--- config.mk ---
export PLATFORM = asap7
export DESIGN_NAME = usr_serializer_ctrl
export DESIGN_NICKNAME = d
export VERILOG_FILES = /design/src/rtl/usr_serializer_ctrl_pkg.sv /design/src/rtl/usr_serializer_ctrl.sv
export SDC_FILE = /design/constraint.sdc
export NUM_CORES = 1
export LEC_CHECK = 0
export ABC_AREA = 1
export BUFFER_PORTS_ARGS = -buffer_cell BUFx2_ASAP7_75t_R
export CAP_MARGIN = 10
export CORE_MARGIN = 1
export CORE_UTILIZATION = 48
export CORNER = BC
export CTS_CLUSTER_SIZE = 40
export DETAILED_ROUTE_END_ITERATION = 8
export PLACE_DENSITY = 0.76
export SLEW_MARGIN = 20
export SYNTH_ARGS = -nofsm -noshare
export SYNTH_HDL_FRONTEND = slang
export SYNTH_SLANG_ARGS = --single-unit
--- constraint.sdc ---
# times in ps, capacitances in fF
create_clock -name clk -period 150 [get_ports clk]
set_input_delay 15 -clock clk [delete_from_list [all_inputs] [get_ports clk]]
set_output_delay 15 -clock clk [all_outputs]
set_load 2 [all_outputs]
--- src/rtl/usr_serializer_ctrl_pkg.sv ---
// Shared definitions for the universal shift register and its serializer
// controller: the register mode encoding and the controller state type.
package usr_serializer_ctrl_pkg;

  localparam logic [1:0] MODE_HOLD = 2'b00;
  localparam logic [1:0] MODE_SHR  = 2'b01;
  localparam logic [1:0] MODE_SHL  = 2'b10;
  localparam logic [1:0] MODE_LOAD = 2'b11;

  typedef enum logic [1:0] {
    ST_IDLE  = 2'd0,
    ST_LOAD  = 2'd1,
    ST_SHIFT = 2'd2,
    ST_GAP   = 2'd3
  } state_e;

endpackage

--- src/rtl/usr_serializer_ctrl.sv ---
// Parallel-to-serial sequencing controller for an external universal shift
// register. Accepts a word over valid/ready, parallel-loads it into the
// register, then drives WIDTH shift cycles and presents the outgoing end bit
// as a qualified serial stream, optionally followed by GAP_CYCLES idle cycles.
//
// Ports:
//   clk, rst             clock, asynchronous active-high reset
//   in_valid/in_ready    word handshake; in_data word, msb_first direction
//   flush                synchronous abort of the word in flight
//   sr_mode, sr_din      mode and parallel-load data to the register
//   sr_dout              register contents (end bits feed ser_bit)
//   ser_bit, ser_valid   serial output and its qualifier
//   busy, done           word in flight; pulse with the last bit
//
// state    | meaning
// ST_IDLE  | ready for a word, register held
// ST_LOAD  | register loads sr_din this cycle
// ST_SHIFT | one bit out per cycle, WIDTH cycles
// ST_GAP   | GAP_CYCLES idle cycles before the next word
module usr_serializer_ctrl
  import usr_serializer_ctrl_pkg::*;
#(
  parameter int WIDTH      = 4,
  parameter int GAP_CYCLES = 0
) (
  input  logic             clk,
  input  logic             rst,
  input  logic             in_valid,
  output logic             in_ready,
  input  logic [WIDTH-1:0] in_data,
  input  logic             msb_first,
  input  logic             flush,
  output logic [1:0]       sr_mode,
  output logic [WIDTH-1:0] sr_din,
  input  logic [WIDTH-1:0] sr_dout,
  output logic             ser_bit,
  output logic             ser_valid,
  output logic             busy,
  output logic             done
);

  localparam int CW = $clog2(WIDTH) + 1;
  localparam logic [CW-1:0] CNT_LAST = CW'(WIDTH - 1);
  // Gap counter counts down to zero; it is preloaded with GAP_CYCLES-1 so that
  // the GAP state lasts exactly GAP_CYCLES cycles.
  localparam logic [3:0] GAP_LOAD = (GAP_CYCLES > 0) ? 4'(GAP_CYCLES - 1) : 4'd0;

  state_e           state_q, state_d;
  logic [CW-1:0]    cnt_q, cnt_d;
  logic [3:0]       gap_q, gap_d;
  logic [WIDTH-1:0] din_q, din_d;
  logic             dir_q, dir_d;
  logic             unused_dout;

  // Only the two end bits of the register are observed.
  assign unused_dout = ^sr_dout;

  always_ff @(posedge clk or posedge rst) begin
    if (rst) begin
      state_q <= ST_IDLE;
      cnt_q   <= '0;
      gap_q   <= '0;
      din_q   <= '0;
      dir_q   <= 1'b1;
    end else begin
      state_q <= state_d;
      cnt_q   <= cnt_d;
      gap_q   <= gap_d;
      din_q   <= din_d;
      dir_q   <= dir_d;
    end
  end

  always_comb begin
    state_d = state_q;
    cnt_d   = cnt_q;
    gap_d   = gap_q;
    din_d   = din_q;
    dir_d   = dir_q;
    case (state_q)
      ST_IDLE: begin
        if (in_valid) begin
          din_d   = in_data;
          dir_d   = msb_first;
          state_d = ST_LOAD;
        end
      end
      ST_LOAD: begin
        cnt_d   = '0;
        state_d = ST_SHIFT;
      end
      ST_SHIFT: begin
        cnt_d = cnt_q + 1'b1;
        if (cnt_q == CNT_LAST) begin
          cnt_d = '0;
          if (GAP_CYCLES > 0) begin
            gap_d   = GAP_LOAD;
            state_d = ST_GAP;
          end else begin
            state_d = ST_IDLE;
          end
        end
      end
      ST_GAP: begin
        if (gap_q == 4'd0) begin
          state_d = ST_IDLE;
        end else begin
          gap_d = gap_q - 1'b1;
        end
      end
      default: state_d = ST_IDLE;
    endcase
    // Flush in IDLE is ignored so a simultaneous acceptance still goes through.
    if (flush && (state_q != ST_IDLE)) begin
      state_d = ST_IDLE;
      cnt_d   = '0;
      gap_d   = '0;
    end
  end

  always_comb begin
    sr_mode = MODE_HOLD;
    case (state_q)
      ST_LOAD:  sr_mode = MODE_LOAD;
      ST_SHIFT: sr_mode = dir_q ? MODE_SHL : MODE_SHR;
      default:  sr_mode = MODE_HOLD;
    endcase
  end

  assign sr_din    = din_q;
  assign in_ready  = (state_q == ST_IDLE);
  assign busy      = (state_q != ST_IDLE);
  assign ser_valid = (state_q == ST_SHIFT);
  assign ser_bit   = dir_q ? sr_dout[WIDTH-1] : sr_dout[0];
  // Decoded from the count alone, so a flush on the last bit still reports done.
  assign done      = (state_q == ST_SHIFT) && (cnt_q == CNT_LAST);

endmodule

== Yosys cells after proc, flatten, opt, wreduce, memory -nomap -nowiden ==
Cells that the tools add are included.
Widths: inputs -> output; s select.

* Add/subtract/negate cells: 2
* Equality and inequality tests: 8
* Muxes and demuxes: 14
* Reduce and logical (&&, ||, !) cells: 10

{| class="wikitable"
|+ Operators with widths
! operator !! count
|-
| $mux 4 || 3
|-
| $mux 2 || 5
|-
| $pmux 2 s4 || 1
|-
| $mux 3 || 2
|-
| $pmux 3 s2 || 1
|-
| $eq 2x2->1 const B || 2
|-
| $logic_not 4->1 || 1
|-
| $pmux 2 s2 || 1
|-
| $reduce_and 2->1 || 2
|-
| $reduce_bool 2->1 || 2
|-
| $sub 4x1->4 const B || 1
|-
| $add 3x1->3 const B || 1
|-
| $eq 3x2->1 const B || 1
|-
| $ne 3x1->1 const B || 1
|-
| $ne 3x2->1 const B || 1
|-
| $ne 3x3->1 const B || 1
|-
| $reduce_and 3->1 || 1
|-
| $reduce_bool 3->1 || 1
|-
| $eq 2x1->1 const B || 1
|-
| $logic_and 1x1->1 || 2
|-
| $logic_not 2->1 || 1
|-
| $ne 2x1->1 const B || 1
|-
| $mux 1 || 1
|}

* Bits in registers: 14
* Input port bits: 13
* Output and inout port bits: 11
* Word-level logic and storage cells: 39

== Depth between registers and ports, before layout ==
Gate-level depths: netlist of the first run.

* Word-level depth: 4
* Mapped depth: 6
* Mapped depth without buffers: 6

== Worst setup path before layout of the first run ==
Ideal clock, no wire load.

* Path type: flip-flop to flip-flop
* Start: register state_q[0]
* End: register gap_q[2]
* Setup time: 15.0 ps
* Arrival: 133.6 ps
* Data required time: 135.0 ps
* Path slack: 1.4 ps
* Stages on the path, launching flop included: 6
* Buffers on the path: 0
* Clock period less this slack: 148.6 ps
* Cells stage by stage: DFFASRHQNx1 -> AOI21x1 -> INVx3 -> NAND2x2 -> NAND2x2 -> NAND2x2

* Word-level cells in the longest chain between the ends: 4
* Elaborated cells between the ends (all ways): 7
* Those cells by class: eq/ne: 2; mux: 1; reduce/logical: 4

{| class="wikitable"
|+ RTL lines
! item !! RTL line !! RTL
|-
| from (decl) || usr_serializer_ctrl.sv:48 || <nowiki>state_e state_q, state_d;</nowiki>
|-
| from (signal assigned) || usr_serializer_ctrl.sv:66 || <nowiki>state_q <= state_d;</nowiki>
|-
| $reduce_bool 2->1 || usr_serializer_ctrl.sv:114 || <nowiki>if (flush && (state_q != ST_IDLE)) begin</nowiki>
|-
| $logic_and 1x1->1 || usr_serializer_ctrl.sv:114 ||
|-
| $ne 2x1->1 (no line) or $reduce_bool 2->1 (tied branches) || - ||
|-
| $reduce_and 2->1 (no line) || - ||
|-
| to (signal assigned) || usr_serializer_ctrl.sv:68 || <nowiki>gap_q <= gap_d;</nowiki>
|-
| to (decl) || usr_serializer_ctrl.sv:50 || <nowiki>logic [3:0] gap_q, gap_d;</nowiki>
|}

Parallel ways exist; a longest one is shown, timed or not.
A chain may end at the register's enable or synchronous reset.

== Worst setup path after layout of the first run ==
* Start: register state_q[0]
* End: output done

* Word-level cells in the longest chain between the ends: 2

{| class="wikitable"
|+ RTL lines
! item !! RTL line !! RTL
|-
| $eq 2x2->1 || usr_serializer_ctrl.sv:136 || <nowiki>assign done = (state_q == ST_SHIFT) && (cnt_q == CNT_LAST);</nowiki>
|-
| $logic_and 1x1->1 || usr_serializer_ctrl.sv:136 ||
|-
| to (decl) || usr_serializer_ctrl.sv:39 || <nowiki>output logic done</nowiki>
|}

No other way between the ends.

==> qor.yml, run 1 <==
floorplanning:
  core_um2: 26.6
  die_height_um: 7.25
  std_cell_rows: 19
  io_pins: 24
  start_util_pct: 49.7
  die_w_um: 7.25
  die_area_um2: 52.5
sta:
  hold_viol_final: 0
  finalCriticalPeriod_ps: 160
  rsz0062_at_grt: "yes"
  worst_slack_ps: -9.80
  hold_slack_ps: 6.76
  finalCritPeriodShare_pct: 107
  tightestPinTransition_ps: 37.6
  fmax_mhz: 6260
  skew_ps: 1.86
  setup_viol: 6
  relSlewSlack_pct: 88.3
  slew_violations: 0
clock_network:
  cts.clk_slew.worst_paths_ps: 19
  clock_path_buffers: 2
  clock_sinks: 14
  cts_tree: "done"
  ctsRootBufferMaster: "BUFx2"
  htreeDepth: 1
  clock_latency_ps: 31
  cts_buffers: 3
synth:
  ys_types: 22
  synth_cells: 95
  async_reset_ff_share_pct: 100
  synth.top_cells.by_count: "DFFASRHQNx1 (14), INVx1 (13), NAND2x1 (12)"
  ys_warn_count: 1
  syn_area_per_cell_um2: 0.139
  yosys.area_share.simple_pct: 29.5
  synth_xor_area_share_pct: 0
  ys_seq_area_share_pct: 40.1
  netlist_area_um2: 13.2
  synth.most_common_cell: "DFFASRHQNx1"
  synthAdderAreaFrac_pct: 0
  synth_compound_area_share_pct: 18.3
  synth_comb_area_leader: "simple AND/OR/NAND/NOR gates"
  synth_area_leaders: "DFFASRHQNx1 (40%), NAND2x1 (7.9%), AOI21x1 (6.2%)"
  yosys_most_used_dff: "DFFASRHQNx1"
  synth_top_area_share_pct: 40.1
  yosys_register_bits: 14
  synth.largest_area_cell: "DFFASRHQNx1"
pwr:
  intPower_uw: 600
  p_switching_uw: 444
  power.density_nw_per_um2: 55200
  swShare_pct: 42.5
  power_frac_comb_pct: 66.6
  ir_drop_mv: 23.6
  power_mw: 1.04
  p_clk_share_pct: 10.0
  pwr-share-seq_pct: 23.5
  leakagePower_nw: 10.6
layout:
  n_antenna_cell: 0
  nets: 169
  layout-drive-gt1-share_pct: 48.4
  regArea_um2: 5.31
  multi_input_area_um2: 6.44
  nFillCells: 137
  area_growth_pct: 43.1
  layout.cells.non_filler: 193
placement:
  placedCellCount: 171
  place.gp.congestion: 0.492
  hpwl_um: 172
  numPortBuffers: 21
setup_path:
  critPathRequiredTime_ps: 135
  end_kind: "output port"
  cp-start-kind: "register"
  path_class: "register to output port"
  worstSetupStartpoint: "state_q[0]"
  r2r-start: "state_q[0]"
  worst-path-max-fanout: 5
  arrival_ps: 145
route:
  avgViaCountPerCell: 5.08
  remaining_drc_errors: 0
  vias: 980
  drt-total-wl_um: 231
  drtAntennaViolNets: 0
  drtIter0Drc: 9
  routedWlPerCell_um: 1.20
  drt-pass1-iter-count: 2
grt:
  grt-ovfl-total: 0
  grtUsageTotal_pct: 5.73
  grt_pass1_wl_um: 382
  grtUsagem3_pct: 11.5
  m2_usage_pct: 11.7
  first_global_vias: 908
  grt_max_degree: 15
  grt_busiest_layer: "M2"
  grt_use_m4_pct: 2.92
status:
  violations: "setup timing"
  status: "finished with violations"
min_path:
  worstHoldPathType: "primary input to register"
  min_from: "in_data[3]"
run:
  cap_violations: 0
[routing by layer]
layer,wire length [µm],vias to the layer above,part of all wire (%)
M4,19,15,8.2
M7,0,-,0
M5,7,0,3.0
M2,81,532,35
M1,-,396,-
M3,123,37,53
M6,0,0,0
[placed cells by master, fill, tap and decap left out]
cell / instances
AND2x2: 3
AND2x4: 1
AND3x1: 1
AND3x4: 1
AO21x1: 7
AO21x2: 4
AO31x2: 1
AOI21x1: 7
BUFx2: 25
BUFx3: 18
BUFx6f: 6
BUFx8: 1
DFFASRHQNx1: 14
INVx1: 12
INVx2: 4
INVx3: 1
INVx4: 2
NAND2x1: 12
NAND2x2: 4
NAND3x1: 4
NOR2x1: 6
NOR2x2: 3
OAI21x1: 3
OR2x2: 1
TIEHIx1: 14
[metrics by stage]
stage	setup TNS (ps)	utilization (%)	instance area [µm²]	setup slack, ps
5_1_grt	-79.2	71.2	18.9	-15.7
2_1_floorplan	0	-	13.8	1.38
3_5_place_dp	0	62.2	16.5	11.1
4_1_cts	-38.0	68.3	18.2	-9.49
6_report	-35.5	71.2	18.9	-9.80
3_3_place_gp	0	62.2	16.5	11.8
[registers in the layout, summed over array words and instances (netlist names)]
name / cells
cnt_q: 3
dir_q: 1
state_q: 2
sr_din: 4
gap_q: 4
[what timing repair did]
item / CTS / global route
endpoints found under the hold margin: 18 / 0
gates cloned: 0 / 0
endpoints found under the setup margin: 6 / 7
hold buffers: 6 / 0
setup buffers: 6 / 6
resized for setup: 8 / 3
pin swaps: 1 / 6
[cell type report]
| type | count | share of cell area (%) |
|---|---|---|
| inverters | 19 | 5.32 |
| well taps | 38 | 5.86 |
| repair buffers | 46 | 21.4 |
| flip-flops and latches | 14 | 28.0 |
| multi-input cells | 58 | 34.1 |
| clock buffers | 4 | 2.08 |
| tie cells | 14 | 3.24 |
[power by group through the flow]
stage	registers, mW	clock network [mW]	logic (mW)
finish	0.245	0.104	0.695
detailed placement	0.253	0	0.568
global route	0.249	0.111	0.722
CTS	0.246	0.104	0.645
floorplan	0.268	0	0.456
global placement	0.252	0	0.561
[worst paths after layout]
path	end	slack [ps]	cells after the start
max reg2reg	gap_q[2]	-0.1	7
min reg2reg	gap_q[3]	39	1
max in group asynchronous	dir_q	118	4
min	sr_din[3]	7	3
min in group asynchronous	sr_din[1]	9	4
max	done	-10	5
[logic make-up (layout without fill, tap and decap cells)]
group                  after synthesis  in the layout
buffers and inverters               22             69
AOI/OAI and AO/OA                   22             22
other                                1             14
and+or+nand+nor                     36             36
DFF                                 14             14
[worst max-delay path: stages (launching register included)]
cell and delay, ps:
DFFASRHQNx1 45, BUFx3 19, INVx4 7, NOR2x2 10
AND3x1 19, BUFx3 14
Power figures use the tool's default switching activity.
==> inputs of run 2 (changes only) <==
PLACE_DENSITY = default   (was 0.76)
PLACE_DENSITY_LB_ADDON = 0.05   (was default)
==> run 2 against run 1 <==
Compared with the run above:
- sequential power is essentially flat
- combinational power shrank 11%
- first-iteration DRC count shrank 33%
- maximum frequency grew 1.0%
- register-to-register slack is essentially flat
- critical path type unchanged
- setup slack gained 1.7 ps
- the run still ends with setup timing unresolved
- worst hold slack gained 1.3 ps
- clock-buffer cell count shrank 1
- power shrank 11%
==> qor.yml, run 2 (same netlist as run 1, synthesis figures left out) <==
floorplanning:
  start_util_pct: 49.7
  die_w_um: 7.25
  die_height_um: 7.25
  io_pins: 24
  std_cell_rows: 19
  die_area_um2: 52.5
  core_um2: 26.6
run:
  cap_violations: 0
route:
  avgViaCountPerCell: 4.91
  route.m3.wl_um: 101
  vias: 909
  dr_wl_m4_um: 19
  drtIter0Drc: 6
  routedWlPerCell_um: 1.09
  remaining_drc_errors: 0
  drt-total-wl_um: 201
  wl_m2_um: 67
  drt-pass1-iter-count: 3
  drtAntennaViolNets: 0
placement:
  placedCellCount: 172
  placed_cell_area_um2: 16.6
  numPortBuffers: 21
  place.gp.congestion: 0.499
  hpwl_um: 168
grt:
  grtUsageTotal_pct: 5.60
  first_global_vias: 897
  grt-ovfl-total: 0
  grt_max_degree: 15
  grt_pass1_wl_um: 367
sta:
  worst_slack_ps: -8.14
  setup_viol: 4
  relSlewSlack_pct: 88.2
  finalCriticalPeriod_ps: 158
  fmax_mhz: 6320
  skew_ps: 1.86
  tightestPinTransition_ps: 37.6
  rsz0062_at_grt: "yes"
  finalCritPeriodShare_pct: 105
  hold_viol_final: 0
  slew_violations: 0
setup_path:
  reg2regPathDepth: 7
  arrival_ps: 143
  crit_path_frequent_cell: "BUFx3"
  critPathRequiredTime_ps: 135
  slowest_delay_ps: 44
  path_class: "register to output port"
  r2r-start: "state_q[1]"
  cp-start-kind: "register"
  path_cells: "BUFx3 -> INVx4 -> NOR2x2 -> AND3x1 -> BUFx3"
  end_kind: "output port"
  r2r_end: "gap_q[2]"
  slowest_stage: "DFFASRHQNx1"
  rrSetupSlack_ps: -1
  worst-path-max-fanout: 5
clock_network:
  clock_path_buffers: 2
  clock_latency_ps: 30
  cts_buffers: 3
  ctsRootBufferMaster: "BUFx2"
  cts_tree: "done"
  cts.clk_slew.worst_paths_ps: 17
  clock_sinks: 14
  htreeDepth: 1
layout:
  nets: 162
  final_common_cell: "BUFx2"
  n_antenna_cell: 0
  final_cell_mix: "BUFx2 (27), DFFASRHQNx1 (14), TIEHIx1 (14), BUFx3 (14), INVx1 (13)"
  layout-drive-gt1-share_pct: 46.3
  layout.cells.non_filler: 185
  design_area_um2: 17.8
  area_growth_pct: 34.7
pwr:
  ir_drop_mv: 23.5
  leakagePower_nw: 9.18
  power.density_nw_per_um2: 52400
min_path:
  hold_end: "sr_din[3]"
  worstHoldPathType: "primary input to register"
  min_from: "in_data[3]"
  min_path_cells: 3
status:
  violations: "setup timing"
  status: "finished with violations"
==> run 2: metrics by stage <==
| stage | utilization, % | setup slack (ps) | TNS, ps | hold slack [ps] | power [mW] |
|---|---|---|---|---|---|
| after global placement | 62.6 | 16.4 | 0 | 30.0 | 0.819 |
| after detailed placement | 62.6 | 14.9 | 0 | 30.2 | 0.824 |
| final | 67.0 | -8.14 | -25.2 | 8.04 | 0.934 |
| after global routing | 67.0 | -14.1 | -52.5 | 6.57 | 0.974 |
| after floorplan | - | 1.38 | 0 | 17.9 | 0.724 |
| after CTS | 66.7 | -8.88 | -25.9 | 7.29 | 0.934 |
==> run 2: where the power goes <==
part,leakage [nW],internal [mW],switching [mW]
logic,7.54,0.286,0.333
registers,1.52,0.201,0.0440
clock network,0.130,0.0272,0.0423
total,9.18,0.514,0.420
==> run 2: per-layer routing <==
metal	vias to the layer above	GRT usage (%)	share of wire, %
M1	381	-	-
M2	475	11.0	33
M3	37	10.7	50
M4	16	2.76	9.5
M5	0	3.24	6.0
M6	0	0	0
M7	-	0	0
==> run 2: how the worst max path moves through the flow <==
| stage | from | end | cells past startpoint |
|---|---|---|---|
| 2_1_floorplan | state_q[0] | gap_q[2] | 5 |
| 6_report | state_q[0] | done | 5 |
| 4_1_cts | state_q[0] | done | 5 |
| 3_5_place_dp | state_q[1] | gap_q[2] | 6 |
| 3_3_place_gp | state_q[1] | gap_q[2] | 6 |
| 5_1_grt | state_q[0] | done | 5 |
==> run 2: layout make-up <==
type                            count  area [µm²]
Inverter                           19       0.991
Multi-Input combinational cell     58        6.46
Sequential cell                    14        5.31
Tie cell                           14       0.612
Tap cell                           38        1.11
Clock buffer                        3       0.219
Timing Repair Buffer               39        3.12
Fill cell                         158        8.78
==> run 2: worst max-delay path: cells and delay by family, from the launching register on <==
family / cells / cell delay [ps]
buf+inv: 3 / 40
flops: 1 / 44
simple gates: 2 / 28
==> run 2: repair_timing <==
item,CTS,global route
hold endpoints to repair,18,0
endpoints found under the setup margin,4,10
setup buffers,4,2
pin swaps,2,4
hold buffers,6,0
resized for setup,4,2
==> inputs of run 3 (changes only) <==
CORE_UTILIZATION = 50   (was 48)
CTS_BUF_LIST = BUFx8_ASAP7_75t_R   (was default)
SKIP_CTS_REPAIR_TIMING = 1   (was default)
==> run 3 against run 2 <==
Compared with the run above:
- the run still ends with setup timing unresolved
- global-route usage down 0.13 points
- critical path depth did not move
- die area fell by 2.9%
- setup slack got worse by 7.4 ps
- register-to-register slack got worse by 7 ps
- utilization grew 7.6 points
- final cell count rose by 0.54%
- clock-buffer cell count up 1
- non-clock buffer count is 2 higher
- power rose by 14%
- clock power rose by 140%
- largest power group unchanged
- highest routed layer unchanged
==> qor.yml, run 3 (same netlist as run 1, synthesis figures left out) <==
floorplanning:
  std_cell_rows: 18
  die_w_um: 7.14
  start_util_pct: 53.6
  io_pins: 24
  core_um2: 24.7
  die_height_um: 7.14
  die_area_um2: 51.0
route:
  wl_m2_um: 85
  avgViaCountPerCell: 4.98
  remaining_drc_errors: 0
  drtAntennaViolNets: 0
  route.m3.wl_um: 103
  drtIter0Drc: 33
  drt-total-wl_um: 223
  drt-pass1-iter-count: 2
  dr_wl_m4_um: 17
  routedWlPerCell_um: 1.20
  vias: 926
run:
  cap_violations: 0
sta:
  finalCritPeriodShare_pct: 110
  fmax_mhz: 6040
  rsz0062_at_grt: "yes"
  skew_ps: 0.967
  setup_viol: 6
  finalCriticalPeriod_ps: 165
  worst_slack_ps: -15.5
  slew_violations: 0
  relSlewSlack_pct: 72.1
  tightestPinTransition_ps: 89.3
  hold_viol_final: 0
setup_path:
  reg2regPathDepth: 7
  worst-path-max-fanout: 4
  worstSetupStartpoint: "state_q[1]"
  critPathRequiredTime_ps: 135
  r2r-start: "state_q[1]"
  arrival_ps: 150
  end_kind: "output port"
  cp-start-kind: "register"
  r2r_end: "gap_q[2]"
  crit_path_end: "sr_mode[0]"
  path_class: "register to output port"
  rrSetupSlack_ps: -9
grt:
  grt_pass1_wl_um: 352
  grt-ovfl-total: 0
  grt_max_degree: 15
  first_global_vias: 854
  grtUsageTotal_pct: 5.47
pwr:
  power_frac_comb_pct: 60.5
  ir_drop_mv: 24.4
  p_switching_uw: 436
  p_clk_share_pct: 15.9
  power_mw: 1.07
  swShare_pct: 40.9
  leakagePower_nw: 9.89
  intPower_uw: 631
  power.density_nw_per_um2: 58000
  pwr-share-seq_pct: 23.5
placement:
  placed_cell_area_um2: 16.4
  numPortBuffers: 21
  hpwl_um: 170
  place.gp.congestion: 0.500
layout:
  design_area_um2: 18.4
  nFillCells: 147
  nets: 164
  regArea_um2: 5.31
  area_growth_pct: 39.1
  utilization_pct: 74.6
  multi_input_area_um2: 6.44
  layout-drive-gt1-share_pct: 46.7
  final_cell_mix: "BUFx2 (21), BUFx3 (20), DFFASRHQNx1 (14), TIEHIx1 (14)"
  n_antenna_cell: 0
  final_common_cell: "BUFx2"
clock_network:
  clock_sinks: 14
  htreeDepth: 1
  ctsRootBufferMaster: "BUFx8"
  cts_tree: "done"
  cts_buffers: 3
  clock_latency_ps: 33
  clock_path_buffers: 2
  cts.clk_slew.worst_paths_ps: 10
min_path:
  worstHoldPathType: "primary input to asynchronous set/reset pin"
status:
  violations: "setup timing"
  status: "finished with violations"
run 3: through the flow:
stage               hold slack (ps)  setup WS (ps)  TNS (ps)  std cells
floorplan                      17.9           1.38         0        108
CTS                           -4.68          -24.9     -78.2        173
global placement               30.0           6.94         0        169
finish                         1.22          -15.5     -62.8        186
global route                   2.92          -19.3     -92.6        186
detailed placement             30.1           5.01         0        169
run 3: metal layers:
| layer | vias to the layer above | share of wire (%) | GRT usage [%] |
|---|---|---|---|
| M7 | - | 0 | 0 |
| M6 | 0 | 0 | 0 |
| M5 | 0 | 7.2 | 3.04 |
| M4 | 15 | 7.6 | 2.98 |
| M3 | 43 | 46 | 9.81 |
| M2 | 482 | 38 | 11.4 |
| M1 | 386 | - | - |
run 3: power groups by stage:
stage | clock (mW) | sequential, mW | combinational (mW)
floorplan | 0 | 0.268 | 0.456
detailed placement | 0 | 0.256 | 0.564
global placement | 0 | 0.254 | 0.560
global route | 0.177 | 0.255 | 0.673
CTS | 0.171 | 0.253 | 0.567
finish | 0.170 | 0.251 | 0.646
run 3: worst min path at each step:
stage	startpoint	to	slack, ps	cells past startpoint
after floorplan	in_data[3]	sr_din[3]	18	1
after global placement	in_data[3]	sr_din[3]	30	2
after detailed placement	in_data[3]	sr_din[3]	30	2
after CTS	in_data[3]	sr_din[3]	-5	2
after global routing	rst	sr_din[0]	3	2
final	rst	sr_din[2]	1	2
run 3: cell type report:
| class | count | area share (%) |
|---|---|---|
| multi-input cells | 58 | 35.0 |
| flip-flops and latches | 14 | 28.8 |
| repair buffers | 41 | 17.8 |
| well taps | 36 | 5.71 |
| inverters | 19 | 5.47 |
| clock buffers | 4 | 3.80 |
| tie cells | 14 | 3.33 |
run 3: critical path: stages, from the launching register on:
cell	delay [ps]
DFFASRHQNx1	48
BUFx3	22
INVx4	7
NOR2x2	9
AO21x1	17
BUFx3	14
